### src/rtl/shift_seq_pkg.sv
// Shared types for the serial-chain shift sequencer.
// Holds the controller state encoding, which is used by the RTL and is visible to anything that probes it.
// No ports; types only.
package shift_seq_pkg;

   typedef enum logic [1:0] {
      IDLE  = 2'd0,
      SHIFT = 2'd1,
      DONE  = 2'd2
   } state_e;

endpackage

### src/rtl/shift_seq_ctrl.sv
// Serializes one WIDTH-bit word into a fixed-latency serial chain and reassembles the returned bits.
// Ports: req_valid/req_ready/req_data accept a word; si/so/shift_en drive the chain; rsp_valid/rsp_ready/rsp_data
//        return the captured word; busy is high outside IDLE. clk rising edge, rst synchronous active-high.
module shift_seq_ctrl
   import shift_seq_pkg::*;
#(
   parameter int WIDTH     = 8,
   parameter int LAT       = 5,
   parameter bit MSB_FIRST = 1'b0
) (
   input  logic             clk,
   input  logic             rst,
   input  logic             req_valid,
   output logic             req_ready,
   input  logic [WIDTH-1:0] req_data,
   output logic             si,
   input  logic             so,
   output logic             shift_en,
   output logic             rsp_valid,
   input  logic             rsp_ready,
   output logic [WIDTH-1:0] rsp_data,
   output logic             busy
);

   localparam int CW = $clog2(WIDTH + LAT + 1);
   localparam logic [CW-1:0] CNT_W    = CW'(WIDTH);
   localparam logic [CW-1:0] CNT_LAT  = CW'(LAT);
   localparam logic [CW-1:0] CNT_LAST = CW'(WIDTH + LAT - 1);

   // Word and capture registers are kept in shift order (bit 0 = first bit on
   // the wire), so the datapath is independent of MSB_FIRST; only the
   // load and unload paths reorder.
   function automatic logic [WIDTH-1:0] to_order(input logic [WIDTH-1:0] w);
      logic [WIDTH-1:0] r;
      for (int i = 0; i < WIDTH; i++) begin
         r[i] = MSB_FIRST ? w[WIDTH-1-i] : w[i];
      end
      return r;
   endfunction

   state_e           state_q, state_d;
   logic [CW-1:0]    cnt_q, cnt_d;
   logic [WIDTH-1:0] word_q, word_d;
   logic [WIDTH-1:0] cap_q, cap_d;
   logic [WIDTH-1:0] rsp_data_q, rsp_data_d;
   logic [WIDTH-1:0] word_sh;
   logic [CW-1:0]    cap_idx;

   always_comb begin
      state_d    = state_q;
      cnt_d      = cnt_q;
      word_d     = word_q;
      cap_d      = cap_q;
      rsp_data_d = rsp_data_q;
      req_ready  = 1'b0;
      shift_en   = 1'b0;
      si         = 1'b0;
      rsp_valid  = 1'b0;
      word_sh    = word_q >> cnt_q;
      // Bit returning from the chain this cycle was launched LAT cycles ago.
      cap_idx    = cnt_q - CNT_LAT;

      case (state_q)
         IDLE: begin
            req_ready = 1'b1;
            if (req_valid) begin
               word_d  = to_order(req_data);
               cnt_d   = '0;
               state_d = SHIFT;
            end
         end
         SHIFT: begin
            shift_en = 1'b1;
            // Past the last data bit the chain is flushed with zeros.
            if (cnt_q < CNT_W) begin
               si = word_sh[0];
            end
            cnt_d = cnt_q + 1'b1;
            if (cnt_q >= CNT_LAT) begin
               for (int i = 0; i < WIDTH; i++) begin
                  if (cap_idx == CW'(i)) begin
                     cap_d[i] = so;
                  end
               end
            end
            // The final bit lands in cap_d on the same edge that publishes the
            // response, so the response is taken from cap_d rather than cap_q.
            if (cnt_q == CNT_LAST) begin
               state_d    = DONE;
               rsp_data_d = to_order(cap_d);
            end
         end
         DONE: begin
            rsp_valid = 1'b1;
            if (rsp_ready) begin
               state_d = IDLE;
            end
         end
         default: begin
            state_d = IDLE;
         end
      endcase
   end

   always_ff @(posedge clk) begin
      if (rst) begin
         state_q    <= IDLE;
         cnt_q      <= '0;
         word_q     <= '0;
         cap_q      <= '0;
         rsp_data_q <= '0;
      end else begin
         state_q    <= state_d;
         cnt_q      <= cnt_d;
         word_q     <= word_d;
         cap_q      <= cap_d;
         rsp_data_q <= rsp_data_d;
      end
   end

   assign rsp_data = rsp_data_q;
   assign busy     = (state_q != IDLE);

endmodule

### config.mk
export PLATFORM = asap7
export DESIGN_NAME = shift_seq_ctrl
export DESIGN_NICKNAME = d
export VERILOG_FILES = /design/src/rtl/shift_seq_pkg.sv /design/src/rtl/shift_seq_ctrl.sv
export SDC_FILE = /design/constraint.sdc
export NUM_CORES = 1
export LEC_CHECK = 0
export BUFFER_PORTS_ARGS = -buffer_cell BUFx2_ASAP7_75t_R
export CORE_MARGIN = 2.5
export CORE_UTILIZATION = 40
export CORNER = TC
export CTS_BUF_LIST = BUFx8_ASAP7_75t_R
export CTS_CLUSTER_DIAMETER = 8
export DETAILED_ROUTE_END_ITERATION = 8
export GPL_ROUTABILITY_DRIVEN = 0
export PLACE_DENSITY_LB_ADDON = 0.08
export SLEW_MARGIN = 20
export SYNTH_ARGS = -nofsm -noshare
export SYNTH_HDL_FRONTEND = slang
export SYNTH_SLANG_ARGS = --single-unit
### constraint.sdc
# times in ps, capacitances in fF
create_clock -name clk -period 558 [get_ports clk]
set_input_delay 55.8 -clock clk [delete_from_list [all_inputs] [get_ports clk]]
set_output_delay 55.8 -clock clk [all_outputs]
set_load 5 [all_outputs]
==> results of run 1 <==
-- per-stage QoR --
stage | total power [mW] | cell area [um2] | setup slack [ps] | hold slack [ps]
after floorplan | 0.0885 | 22.4 | 298 | 51.5
after global placement | 0.0915 | 24.4 | 237 | 58.7
after detailed placement | 0.0917 | 24.4 | 232 | 58.5
after CTS | 0.149 | 25.5 | 180 | 35.5
after global routing | 0.152 | 25.5 | 166 | 36.1
final | 0.148 | 25.5 | 177 | 35.4
-- cell type report --
type                    instances  area (um2)  area share
inverters                      27        1.36      0.0533
well taps                      52        1.52      0.0596
repair buffers                 25        1.82      0.0716
clock inverters                 1      0.0437     0.00172
multi-input cells             105        11.2       0.440
flip-flops and latches         29        8.46       0.332
clock buffers                   6        1.05      0.0412
-- cells in the mapped netlist (all sizes together) --
cell	n	area [um2]
OR4	5	0.525
OA211	19	2.22
BUF	13	1.36
NAND3	1	0.160
AND3	1	0.0875
INV	27	1.36
NAND2	13	1.31
AND2	4	0.408
OR5	2	0.233
OR3	6	0.525
AO21	18	1.57
OA21	14	1.43
AOI211	5	0.875
NOR2	3	0.262
DFFHQN	29	8.46
AND4	3	0.321
AOI21	4	0.467
AND5	7	0.816
-- routing by layer --
metal,wire length (um),up-vias
M1,-,653
M2,178,856
M5,17,0
M7,0,-
M6,0,0
M3,213,60
M4,51,15
-- logic make-up after synthesis --
group	after synthesis
buffers and inverters	40
DFF	29
and+or+nand+nor	45
AOI/OAI and AO/OA	60
-- flip-flops by register name, summed over array words and instances, names as in the netlist --
register and cells:
rsp_data 8, word_q 8, cap_q 7, cnt_q 4
state_q 2
-- power groups by stage --
stage	logic [mW]	registers, mW	clock network [mW]
6_report	0.0211	0.0688	0.0581
5_1_grt	0.0224	0.0690	0.0610
4_1_cts	0.0213	0.0688	0.0588
3_5_place_dp	0.0213	0.0705	0
3_3_place_gp	0.0210	0.0705	0
2_1_floorplan	0.0189	0.0696	0
-- worst min-delay path, stage by stage --
cell and delay [ps]:
BUFx2 13, OR3x1 16, AOI21x1 9
-- worst max-delay path by stage --
stage	to	slack (ps)
2_1_floorplan	si	298
3_3_place_gp	si	237
3_5_place_dp	si	232
4_1_cts	si	180
5_1_grt	si	166
6_report	si	177
==> reports/results.md, run 1 <==
| Step | Metric | This run |
| --- | --- | --- |
| outcome | Status | complete, no violations |
| setup path | Required time of the critical path | 502 ps |
| placed design | Number of input and output port buffers inserted | 25 |
| power and ir drop | Power per unit of standard cell area | 5810 nW/um2 |
| clock tree | Clock transition at the registers of the reported paths | 13 ps |
| floorplanning | FP Rows | 26 |
| setup path | Maximum fanout encountered on the critical timing path | 15 |
| clock tree | Hold buffer count at cts | 0 |
| timing | Setup Skew | 1.57 ps |
| global route | Wire length of the first global-routing pass | 758 um |
| floorplanning | Initial Util | 0.431 |
| placed design | Post-DP HPWL | 335 um |
| worst hold path | Worst min-delay path class | in -> reg |
| synthesis | Fraction of the yosys area taken by sequential cells | 0.378 |
| setup path | Delay of the slowest cell on the worst path | 93 ps |
| worst hold path | Beginning of the worst hold path | rsp_ready |
| synthesis | Number of nets produced by synthesis | 187 |
| synthesis | Cells after Synth | 174 |
| global route | Overflow after GRT | 0 |
| setup path | CP startpoint | cnt_q[0] |
| worst hold path | Hold Path Stages | 3 |
| finish | Antenna Cells | 0 |
| synthesis | XOR/XNOR share of the synthesized area | 0 |
| synthesis | Dominant combinational cell family by area after synthesis | compound AO/OA/AOI/OAI gates |
| setup path | Slowest cell on the critical path | DFFHQNx1 |
| timing | Total count of hold-check failures in the final report | 0 |
| global route | Global-route M4 utilization | 0.0261 |
| synthesis | Post-synthesis area per instance | 0.129 um2 |
| detailed routing | Average vias per placed instance | 6.47 |
| power and ir drop | Clock share of power | 0.392 |
| finish | Share of cells above drive strength 1 | 0.404 |
| timing | Slew of the pin with the lowest slew margin | 160 ps |
| clock tree | Clock Sink Count | 29 |
| timing | Setup violators final | 0 |
| synthesis | Area share of and/or/nand/nor cells after synthesis | 0.208 |
| setup path | Ordered list of cells on the worst path | INVx1, OA211x2, OR3x1, AND5x1, BUFx2 |
| clock tree | Buffer depth of the longest clock path | 2 |
| floorplanning | Top-level I/O count | 26 |
| power and ir drop | Proportion of power drawn by combinational gates | 0.143 |
| setup path | Levels on crit path | 5 |
| setup path | Largest delay contributor family on the critical path | flip-flops |
| clock tree | Num CTS Buffers | 5 |
| timing | Unrepaired setup endpoints after global routing | no |
| setup path | Buffer and inverter count on the worst path | 2 |
| global route | M3 Resource Use GR | 0.0706 |
| finish | Fin util | 0.490 |
| timing | Ratio of final minimum period to clock period | 0.683 |
| floorplanning | Die area | 156 um2 |
| synthesis | Count of yosys warnings during synthesis | 1 |
| timing | Achievable Freq | 2620 MHz |
| synthesis | Synthesis-stage register bit count | 29 |
| clock tree | Count of buffers added by post-CTS timing repair for setup | 0 |
| global route | Global Route Usage Sum | 0.0384 |
| detailed routing | Detailed-router iteration count before antenna repair | 2 |
| detailed routing | Post-detailed-routing wire length | 460 um |
| setup path | Critical path type | reg -> out |
| timing | Setup tns final | 0 ps |
| detailed routing | Number of design-rule violations left by the first detailed-router iteration | 35 |
| detailed routing | DRC | 0 |
| power and ir drop | Net Switching | 0.0352 mW |
| global route | Vias in the first global route | 1526 |
| floorplanning | Die H | 12.5 um |
| finish | Most common cell after layout, fill and taps aside | DFFHQNx1 |
| timing | Fin crit period | 381 ps |
| floorplanning | Floorplan die width | 12.5 um |
| global route | M2 routing resource usage after global routing | 0.0783 |
| synthesis | Unique cell type count in the Yosys netlist | 29 |
| finish | Total of fill cells in the finished design | 275 |
| timing | Worst slew margin relative to its limit | 0.498 |
| detailed routing | Vias | 1584 |
| setup path | Critical path endpoint category | primary output |
| detailed routing | Detail-routed net length per standard cell | 1.88 um |
| clock tree | Skew-Pair Late Insertion Delay | 46 ps |
| job | Number of max-cap violations | 0 |
| finish | Highest-count cells in the layout ignoring fill and taps | 29 x DFFHQNx1, 25 x BUFx2, 23 x INVx1 |
| setup path | Kind of launch point of the worst setup path | flip-flop |
| floorplanning | Core box area | 51.9 um2 |
| power and ir drop | Leakage power total | 22.7 nW |
| synthesis | Compound-gate portion of the synthesized area | 0.293 |
| detailed routing | Number of nets still failing antenna checks after routing | 0 |
| clock tree | H-tree lvl count | 2 |
| global route | Pin count of the biggest net entering global routing | 22 |
| setup path | Beginning of the worst register-to-register path | cnt_q[1] |
| synthesis | Post-synthesis share of cell area spent on full adders, half adders and majority gates | 0 |
| power and ir drop | Cell Int Power | 0.113 mW |
| power and ir drop | Share of total power consumed by net switching | 0.238 |
| setup path | Worst reg2reg endpoint | rsp_data[2] |
| power and ir drop | Register share of total power | 0.465 |
| setup path | Endpoint arrival time on the critical path | 325 ps |
| clock tree | Cell at the root of the clock tree | BUFx8 |
| setup path | Logic depth of the worst register-to-register path | 3 |
| finish | Number of standard cells in the layout, taps in and fillers out | 245 |
| synthesis | Summed instance area of the synthesized netlist | 22.4 um2 |
| finish | Synth-to-layout area growth | 13.7% |
| timing | Final-report max-slew violation count | 0 |
| setup path | Reg-to-reg slack, setup | 262 ps |
| clock tree | TritonCTS clock tree | done |
| clock tree | Quantity of gates resized following cts | 0 |
| global route | Peak-usage layer in the global routing report | M2 |
| finish | Post-layout nets | 206 |
| placed design | Number of placed instances with taps included | 238 |
| worst hold path | Hold-critical path endpoint | state_q[1] |
| power and ir drop | Peak supply drop | 1050 uV |
(Power assumes the default switching activity.)
==> inputs of run 2 (changes only) <==
- clock period: 558 -> 340 ps (I/O delays scaled with it)
==> run 2 against run 1 <==
Effect of this change:
- via count fell by 0.51%
- register-to-register slack got worse by 200 ps
- sequential share of layout area fell by 0.45 points
- sequential power rose by 63%
- highest routed layer unchanged
- global-route usage fell by 0.15 points
- largest cell class unchanged
- largest power group unchanged
- utilization rose by 0.67 points
- critical path type unchanged
==> reports/results.md, run 2 (synthesized netlist as in run 1, its figures left out) <==
| Step | Metric | This run |
| --- | --- | --- |
| detailed routing | Number of design-rule violations left by the first detailed-router iteration | 42 |
| setup path | Kind of launch point of the worst setup path | flip-flop |
| setup path | Required time of the critical path | 306 ps |
| timing | Min setup slack post-route | 13.1 ps |
| timing | Total count of hold-check failures in the final report | 0 |
| detailed routing | Post-detailed-routing wire length | 457 um |
| global route | Pin count of the biggest net entering global routing | 19 |
| detailed routing | Detail-routed net length per standard cell | 1.82 um |
| finish | Synth-to-layout area growth | 15.3% |
| floorplanning | Floorplan die width | 12.5 um |
| timing | Ratio of final minimum period to clock period | 0.962 |
| placed design | Post-DP HPWL | 339 um |
| worst hold path | Worst min-delay path class | in -> reg |
| finish | Share of cells above drive strength 1 | 0.412 |
| clock tree | Num CTS Buffers | 5 |
| detailed routing | Number of nets still failing antenna checks after routing | 0 |
| setup path | Critical path type | reg -> out |
| finish | Total of fill cells in the finished design | 288 |
| floorplanning | Core box area | 51.9 um2 |
| clock tree | Count of buffers added by post-CTS timing repair for setup | 0 |
| finish | Highest-count cells in the layout ignoring fill and taps | 29 x DFFHQNx1, 25 x INVx1, 25 x BUFx2 |
| power and ir drop | Peak supply drop | 1930 uV |
| finish | Final design instance area without fill | 25.8 um2 |
| setup path | Critical path endpoint category | primary output |
| finish | Area occupied by multi-input gates | 11.2 um2 |
| timing | Worst slew margin relative to its limit | 0.608 |
| global route | Peak-usage layer in the global routing report | M2 |
| clock tree | Clock Sink Count | 29 |
| detailed routing | Vias | 1576 |
| clock tree | TritonCTS clock tree | done |
| clock tree | Quantity of gates resized following cts | 0 |
| finish | Area taken by flip-flops and latches | 8.46 um2 |
| global route | Vias in the first global route | 1533 |
| global route | Wire length of the first global-routing pass | 727 um |
| global route | M3 Resource Use GR | 0.0674 |
| outcome | Status | complete, no violations |
| clock tree | Skew-Pair Late Insertion Delay | 46 ps |
| power and ir drop | Tot Pwr | 0.235 mW |
| floorplanning | Initial Util | 0.431 |
| clock tree | Hold buffer count at cts | 0 |
| placed design | Pre-CTS worst setup slack | 62.2 ps |
| setup path | Endpoint arrival time on the critical path | 293 ps |
| finish | Most common cell after layout, fill and taps aside | DFFHQNx1 |
| timing | Slew of the pin with the lowest slew margin | 126 ps |
| timing | Setup tns final | 0 ps |
| finish | Antenna Cells | 0 |
| global route | Global Route Usage Sum | 0.0369 |
| timing | Fin crit period | 327 ps |
| clock tree | Clock transition at the registers of the reported paths | 13 ps |
| floorplanning | FP Rows | 26 |
| power and ir drop | Leakage power total | 23.4 nW |
| timing | Setup violators final | 0 |
| setup path | Maximum fanout encountered on the critical timing path | 17 |
| floorplanning | Die H | 12.5 um |
| global route | Global-route M4 utilization | 0.0263 |
| detailed routing | Detailed-router iteration count before antenna repair | 3 |
| job | Number of max-cap violations | 0 |
| timing | Unrepaired setup endpoints after global routing | no |
| power and ir drop | Power per unit of standard cell area | 9110 nW/um2 |
| floorplanning | Top-level I/O count | 26 |
| global route | Overflow after GRT | 0 |
| global route | M2 routing resource usage after global routing | 0.0722 |
| timing | Final-report max-slew violation count | 0 |
| detailed routing | Average vias per placed instance | 6.28 |
| finish | Post-layout nets | 211 |
| placed design | Number of input and output port buffers inserted | 25 |
| clock tree | H-tree lvl count | 2 |
| timing | Setup Skew | 1.62 ps |
| floorplanning | Die area | 156 um2 |
| placed design | Post-DP Area | 24.8 um2 |
| detailed routing | DRC | 0 |
| clock tree | Buffer depth of the longest clock path | 2 |
| clock tree | Cell at the root of the clock tree | BUFx8 |
| timing | Achievable Freq | 3060 MHz |
-- run 2: cell types whose count changed in the layout (fill, tap and decap cells not counted), sizes merged --
cell,before,now
BUF,31,35
INV,28,30
-- run 2: through the flow --
stage	cells	hold slack [ps]	utilization
4_1_cts	251	13.5	0.497
5_1_grt	251	12.4	0.497
3_3_place_gp	243	58.9	0.478
3_5_place_dp	243	58.4	0.478
6_report	251	14.0	0.497
2_1_floorplan	174	29.7	-
-- run 2: where the power goes --
group          internal [mW]  leakage (nW)  total [mW]  switching (mW)
Combinational         0.0170          15.6      0.0365          0.0195
Clock                 0.0514          1.27      0.0867          0.0353
Sequential             0.109          6.46       0.112         0.00328
-- run 2: worst paths after layout --
kind	depth (start not counted)	slack, ps	to	from
hold / removal	3	14	state_q[1]	rsp_ready
setup / recovery	5	13	si	cnt_q[1]
hold reg to reg	1	59	rsp_data[5]	rsp_data[5]
setup reg to reg	3	65	rsp_data[2]	cnt_q[1]
-- run 2: cell type report --
class                           instances  area share
Inverter                               27      0.0525
Tap cell                               52      0.0588
Timing Repair Buffer                   30      0.0876
Sequential cell                        29       0.328
Clock buffer                            5      0.0339
Multi-Input combinational cell        105       0.434
Clock inverter                          3     0.00508
-- run 2: layer usage --
metal	part of all wire	wire (um)
M2	0.40	181
M3	0.44	203
M4	0.11	50
M5	0.046	21
M6	0	0
M7	0	0
-- run 2: worst max-delay path, cell delays in order, from the launching register on --
cell	delay (ps)
DFFHQNx1	98
NAND2x1	31
OA211x2	31
OR3x1	16
AND5x1	39
BUFx2	29
==> inputs of run 3 (changes only) <==
==> constraint.sdc (replaced) <==
# times in ps, capacitances in fF
create_clock -name clk -period 340 [get_ports clk]
set_input_delay 17 -clock clk [delete_from_list [all_inputs] [get_ports clk]]
set_output_delay 17 -clock clk [all_outputs]
set_load 5 [all_outputs]
==> run 3 against run 2 <==
Effect of this change:
- fmax is 4.9% higher
- highest routed layer unchanged
- worst hold slack worse by 12 ps
- critical path type unchanged
- clock skew is 0.15 ps higher
- sequential cell count stayed put
- register-to-register slack better by 13 ps
- clock power is 23% higher
- first-iteration DRC count is 4.8% higher
- non-clock buffer count is 1 higher
- critical endpoint unchanged
==> reports/results.md, run 3 (synthesized netlist as in run 1, its figures left out) <==
| Step | Metric | This run |
| --- | --- | --- |
| outcome | Status | complete, no violations |
| finish | Share of cells above drive strength 1 | 0.430 |
| detailed routing | Post-detailed-routing wire length | 475 um |
| floorplanning | Die H | 12.5 um |
| timing | Total count of hold-check failures in the final report | 0 |
| setup path | Critical path type | reg -> out |
| timing | Fin crit period | 312 ps |
| finish | Most common cell after layout, fill and taps aside | DFFHQNx1 |
| timing | Unrepaired setup endpoints after global routing | no |
| clock tree | Clock Sink Count | 29 |
| floorplanning | FP Rows | 26 |
| finish | Highest-count cells in the layout ignoring fill and taps | 29 x DFFHQNx1, 26 x BUFx2, 22 x INVx1 |
| floorplanning | Top-level I/O count | 26 |
| placed design | Pre-CTS worst setup slack | 76.2 ps |
| timing | Final-report max-slew violation count | 0 |
| clock tree | Buffer depth of the longest clock path | 2 |
| finish | Fin util | 0.504 |
| setup path | Worst reg2reg endpoint | rsp_data[1] |
| placed design | Post-DP HPWL | 350 um |
| detailed routing | Detail-routed net length per standard cell | 1.88 um |
| clock tree | Num CTS Buffers | 5 |
| power and ir drop | Peak supply drop | 2170 uV |
| clock tree | TritonCTS clock tree | done |
| clock tree | Count of buffers added by post-CTS timing repair for setup | 0 |
| setup path | Kind of launch point of the worst setup path | flip-flop |
| timing | Setup Skew | 1.78 ps |
| placed design | Number of placed instances with taps included | 243 |
| global route | Global Route Usage Sum | 0.0386 |
| setup path | Reg-to-reg slack, setup | 78 ps |
| detailed routing | DRC | 0 |
| power and ir drop | Leakage power total | 24.0 nW |
| detailed routing | Average vias per placed instance | 6.57 |
| worst hold path | Hold Path Stages | 2 |
| clock tree | Skew-Pair Late Insertion Delay | 46 ps |
| setup path | Endpoint arrival time on the critical path | 295 ps |
| finish | Number of standard cells in the layout, taps in and fillers out | 252 |
| detailed routing | Routed M3 length | 216 um |
| setup path | Logic depth of the worst register-to-register path | 3 |
| worst hold path | Beginning of the worst hold path | req_data[3] |
| finish | Synth-to-layout area growth | 16.9% |
| timing | Slew of the pin with the lowest slew margin | 114 ps |
| worst hold path | Worst min-delay path class | in -> reg |
| global route | Pin count of the biggest net entering global routing | 21 |
| clock tree | Clock transition at the registers of the reported paths | 14 ps |
| setup path | CP startpoint | state_q[0] |
| detailed routing | Number of design-rule violations left by the first detailed-router iteration | 44 |
| detailed routing | Number of nets still failing antenna checks after routing | 0 |
| clock tree | H-tree lvl count | 2 |
| detailed routing | M2 wire length | 192 um |
| setup path | Beginning of the worst register-to-register path | cnt_q[0] |
| detailed routing | Vias | 1656 |
| clock tree | Quantity of gates resized following cts | 0 |
| global route | Vias in the first global route | 1577 |
| floorplanning | Initial Util | 0.431 |
| clock tree | Cell at the root of the clock tree | BUFx8 |
| floorplanning | Die area | 156 um2 |
| detailed routing | Detail Route M4 WL | 51 um |
| detailed routing | Detailed-router iteration count before antenna repair | 2 |
| setup path | Required time of the critical path | 323 ps |
| floorplanning | Floorplan die width | 12.5 um |
| placed design | Number of input and output port buffers inserted | 25 |
| global route | Wire length of the first global-routing pass | 763 um |
| finish | Post-layout nets | 212 |
| placed design | Post-DP Area | 24.8 um2 |
| global route | Overflow after GRT | 0 |
| floorplanning | Core box area | 51.9 um2 |
| finish | Total of fill cells in the finished design | 298 |
| timing | Setup tns final | 0 ps |
| timing | Worst slew margin relative to its limit | 0.644 |
| worst hold path | Hold-critical path endpoint | word_q[3] |
| finish | Antenna Cells | 0 |
| setup path | Maximum fanout encountered on the critical timing path | 20 |
| power and ir drop | Power per unit of standard cell area | 9770 nW/um2 |
| timing | Min setup slack post-route | 28.4 ps |
| finish | Final design instance area without fill | 26.2 um2 |
| timing | Ratio of final minimum period to clock period | 0.917 |
| job | Number of max-cap violations | 0 |
| timing | Setup violators final | 0 |
| setup path | Critical path endpoint category | primary output |
| timing | Achievable Freq | 3210 MHz |
run 3: changes by cell type in the layout (fill, tap and decap cells not counted), sizes merged:
cell / previous run / this run
BUF: 35 / 38
INV: 30 / 28
run 3: worst max path at each step:
stage	to	slack, ps	depth (start not counted)
after floorplan	si	119	5
after detailed placement	rsp_data[1]	76	4
after global placement	rsp_data[6]	82	4
after global routing	si	17	5
final	si	28	5
after CTS	si	27	5
run 3: cell type report:
class | instances | area [um2] | area share
clock buffers | 7 | 1.22 | 0.0468
clock inverters | 1 | 0.0583 | 0.00223
inverters | 27 | 1.36 | 0.0518
multi-input cells | 105 | 11.2 | 0.429
flip-flops and latches | 29 | 8.46 | 0.323
well taps | 52 | 1.52 | 0.0580
repair buffers | 31 | 2.33 | 0.0892
run 3: report_power, final:
| part | switching [mW] | internal (mW) | total [mW] | leakage, nW |
|---|---|---|---|---|
| combinational | 0.0193 | 0.0169 | 0.0362 | 15.8 |
| sequential | 0.00391 | 0.109 | 0.112 | 6.46 |
| clock | 0.0369 | 0.0701 | 0.107 | 1.72 |
run 3: routing by layer:
| layer | track usage | share of wire | vias to the layer above |
|---|---|---|---|
| M1 | - | - | 666 |
| M2 | 0.0822 | 0.40 | 889 |
| M3 | 0.0690 | 0.45 | 87 |
| M4 | 0.0250 | 0.11 | 14 |
| M5 | 0.0133 | 0.032 | 0 |
| M6 | 0 | 0 | 0 |
| M7 | 0 | 0 | - |
run 3: repair_timing:
item / 4_1_cts / 5_1_grt
endpoints found under the setup margin: 0 / 0
endpoints found under the hold margin: 1 / 0
hold buffers: 1 / 0
run 3: worst max-delay path, stage by stage, from the launching register on:
cell and delay [ps]:
DFFHQNx1 64, INVx2 23, NAND2x2 25, INVx2 51
AND5x1 52, BUFx2 29
run 3: metrics by stage:
stage | total power [mW] | hold WS, ps
2_1_floorplan | 0.145 | 12.7
3_3_place_gp | 0.151 | 52.8
3_5_place_dp | 0.151 | 50.6
4_1_cts | 0.257 | 2.12
5_1_grt | 0.263 | 0.577
6_report | 0.256 | 2.34
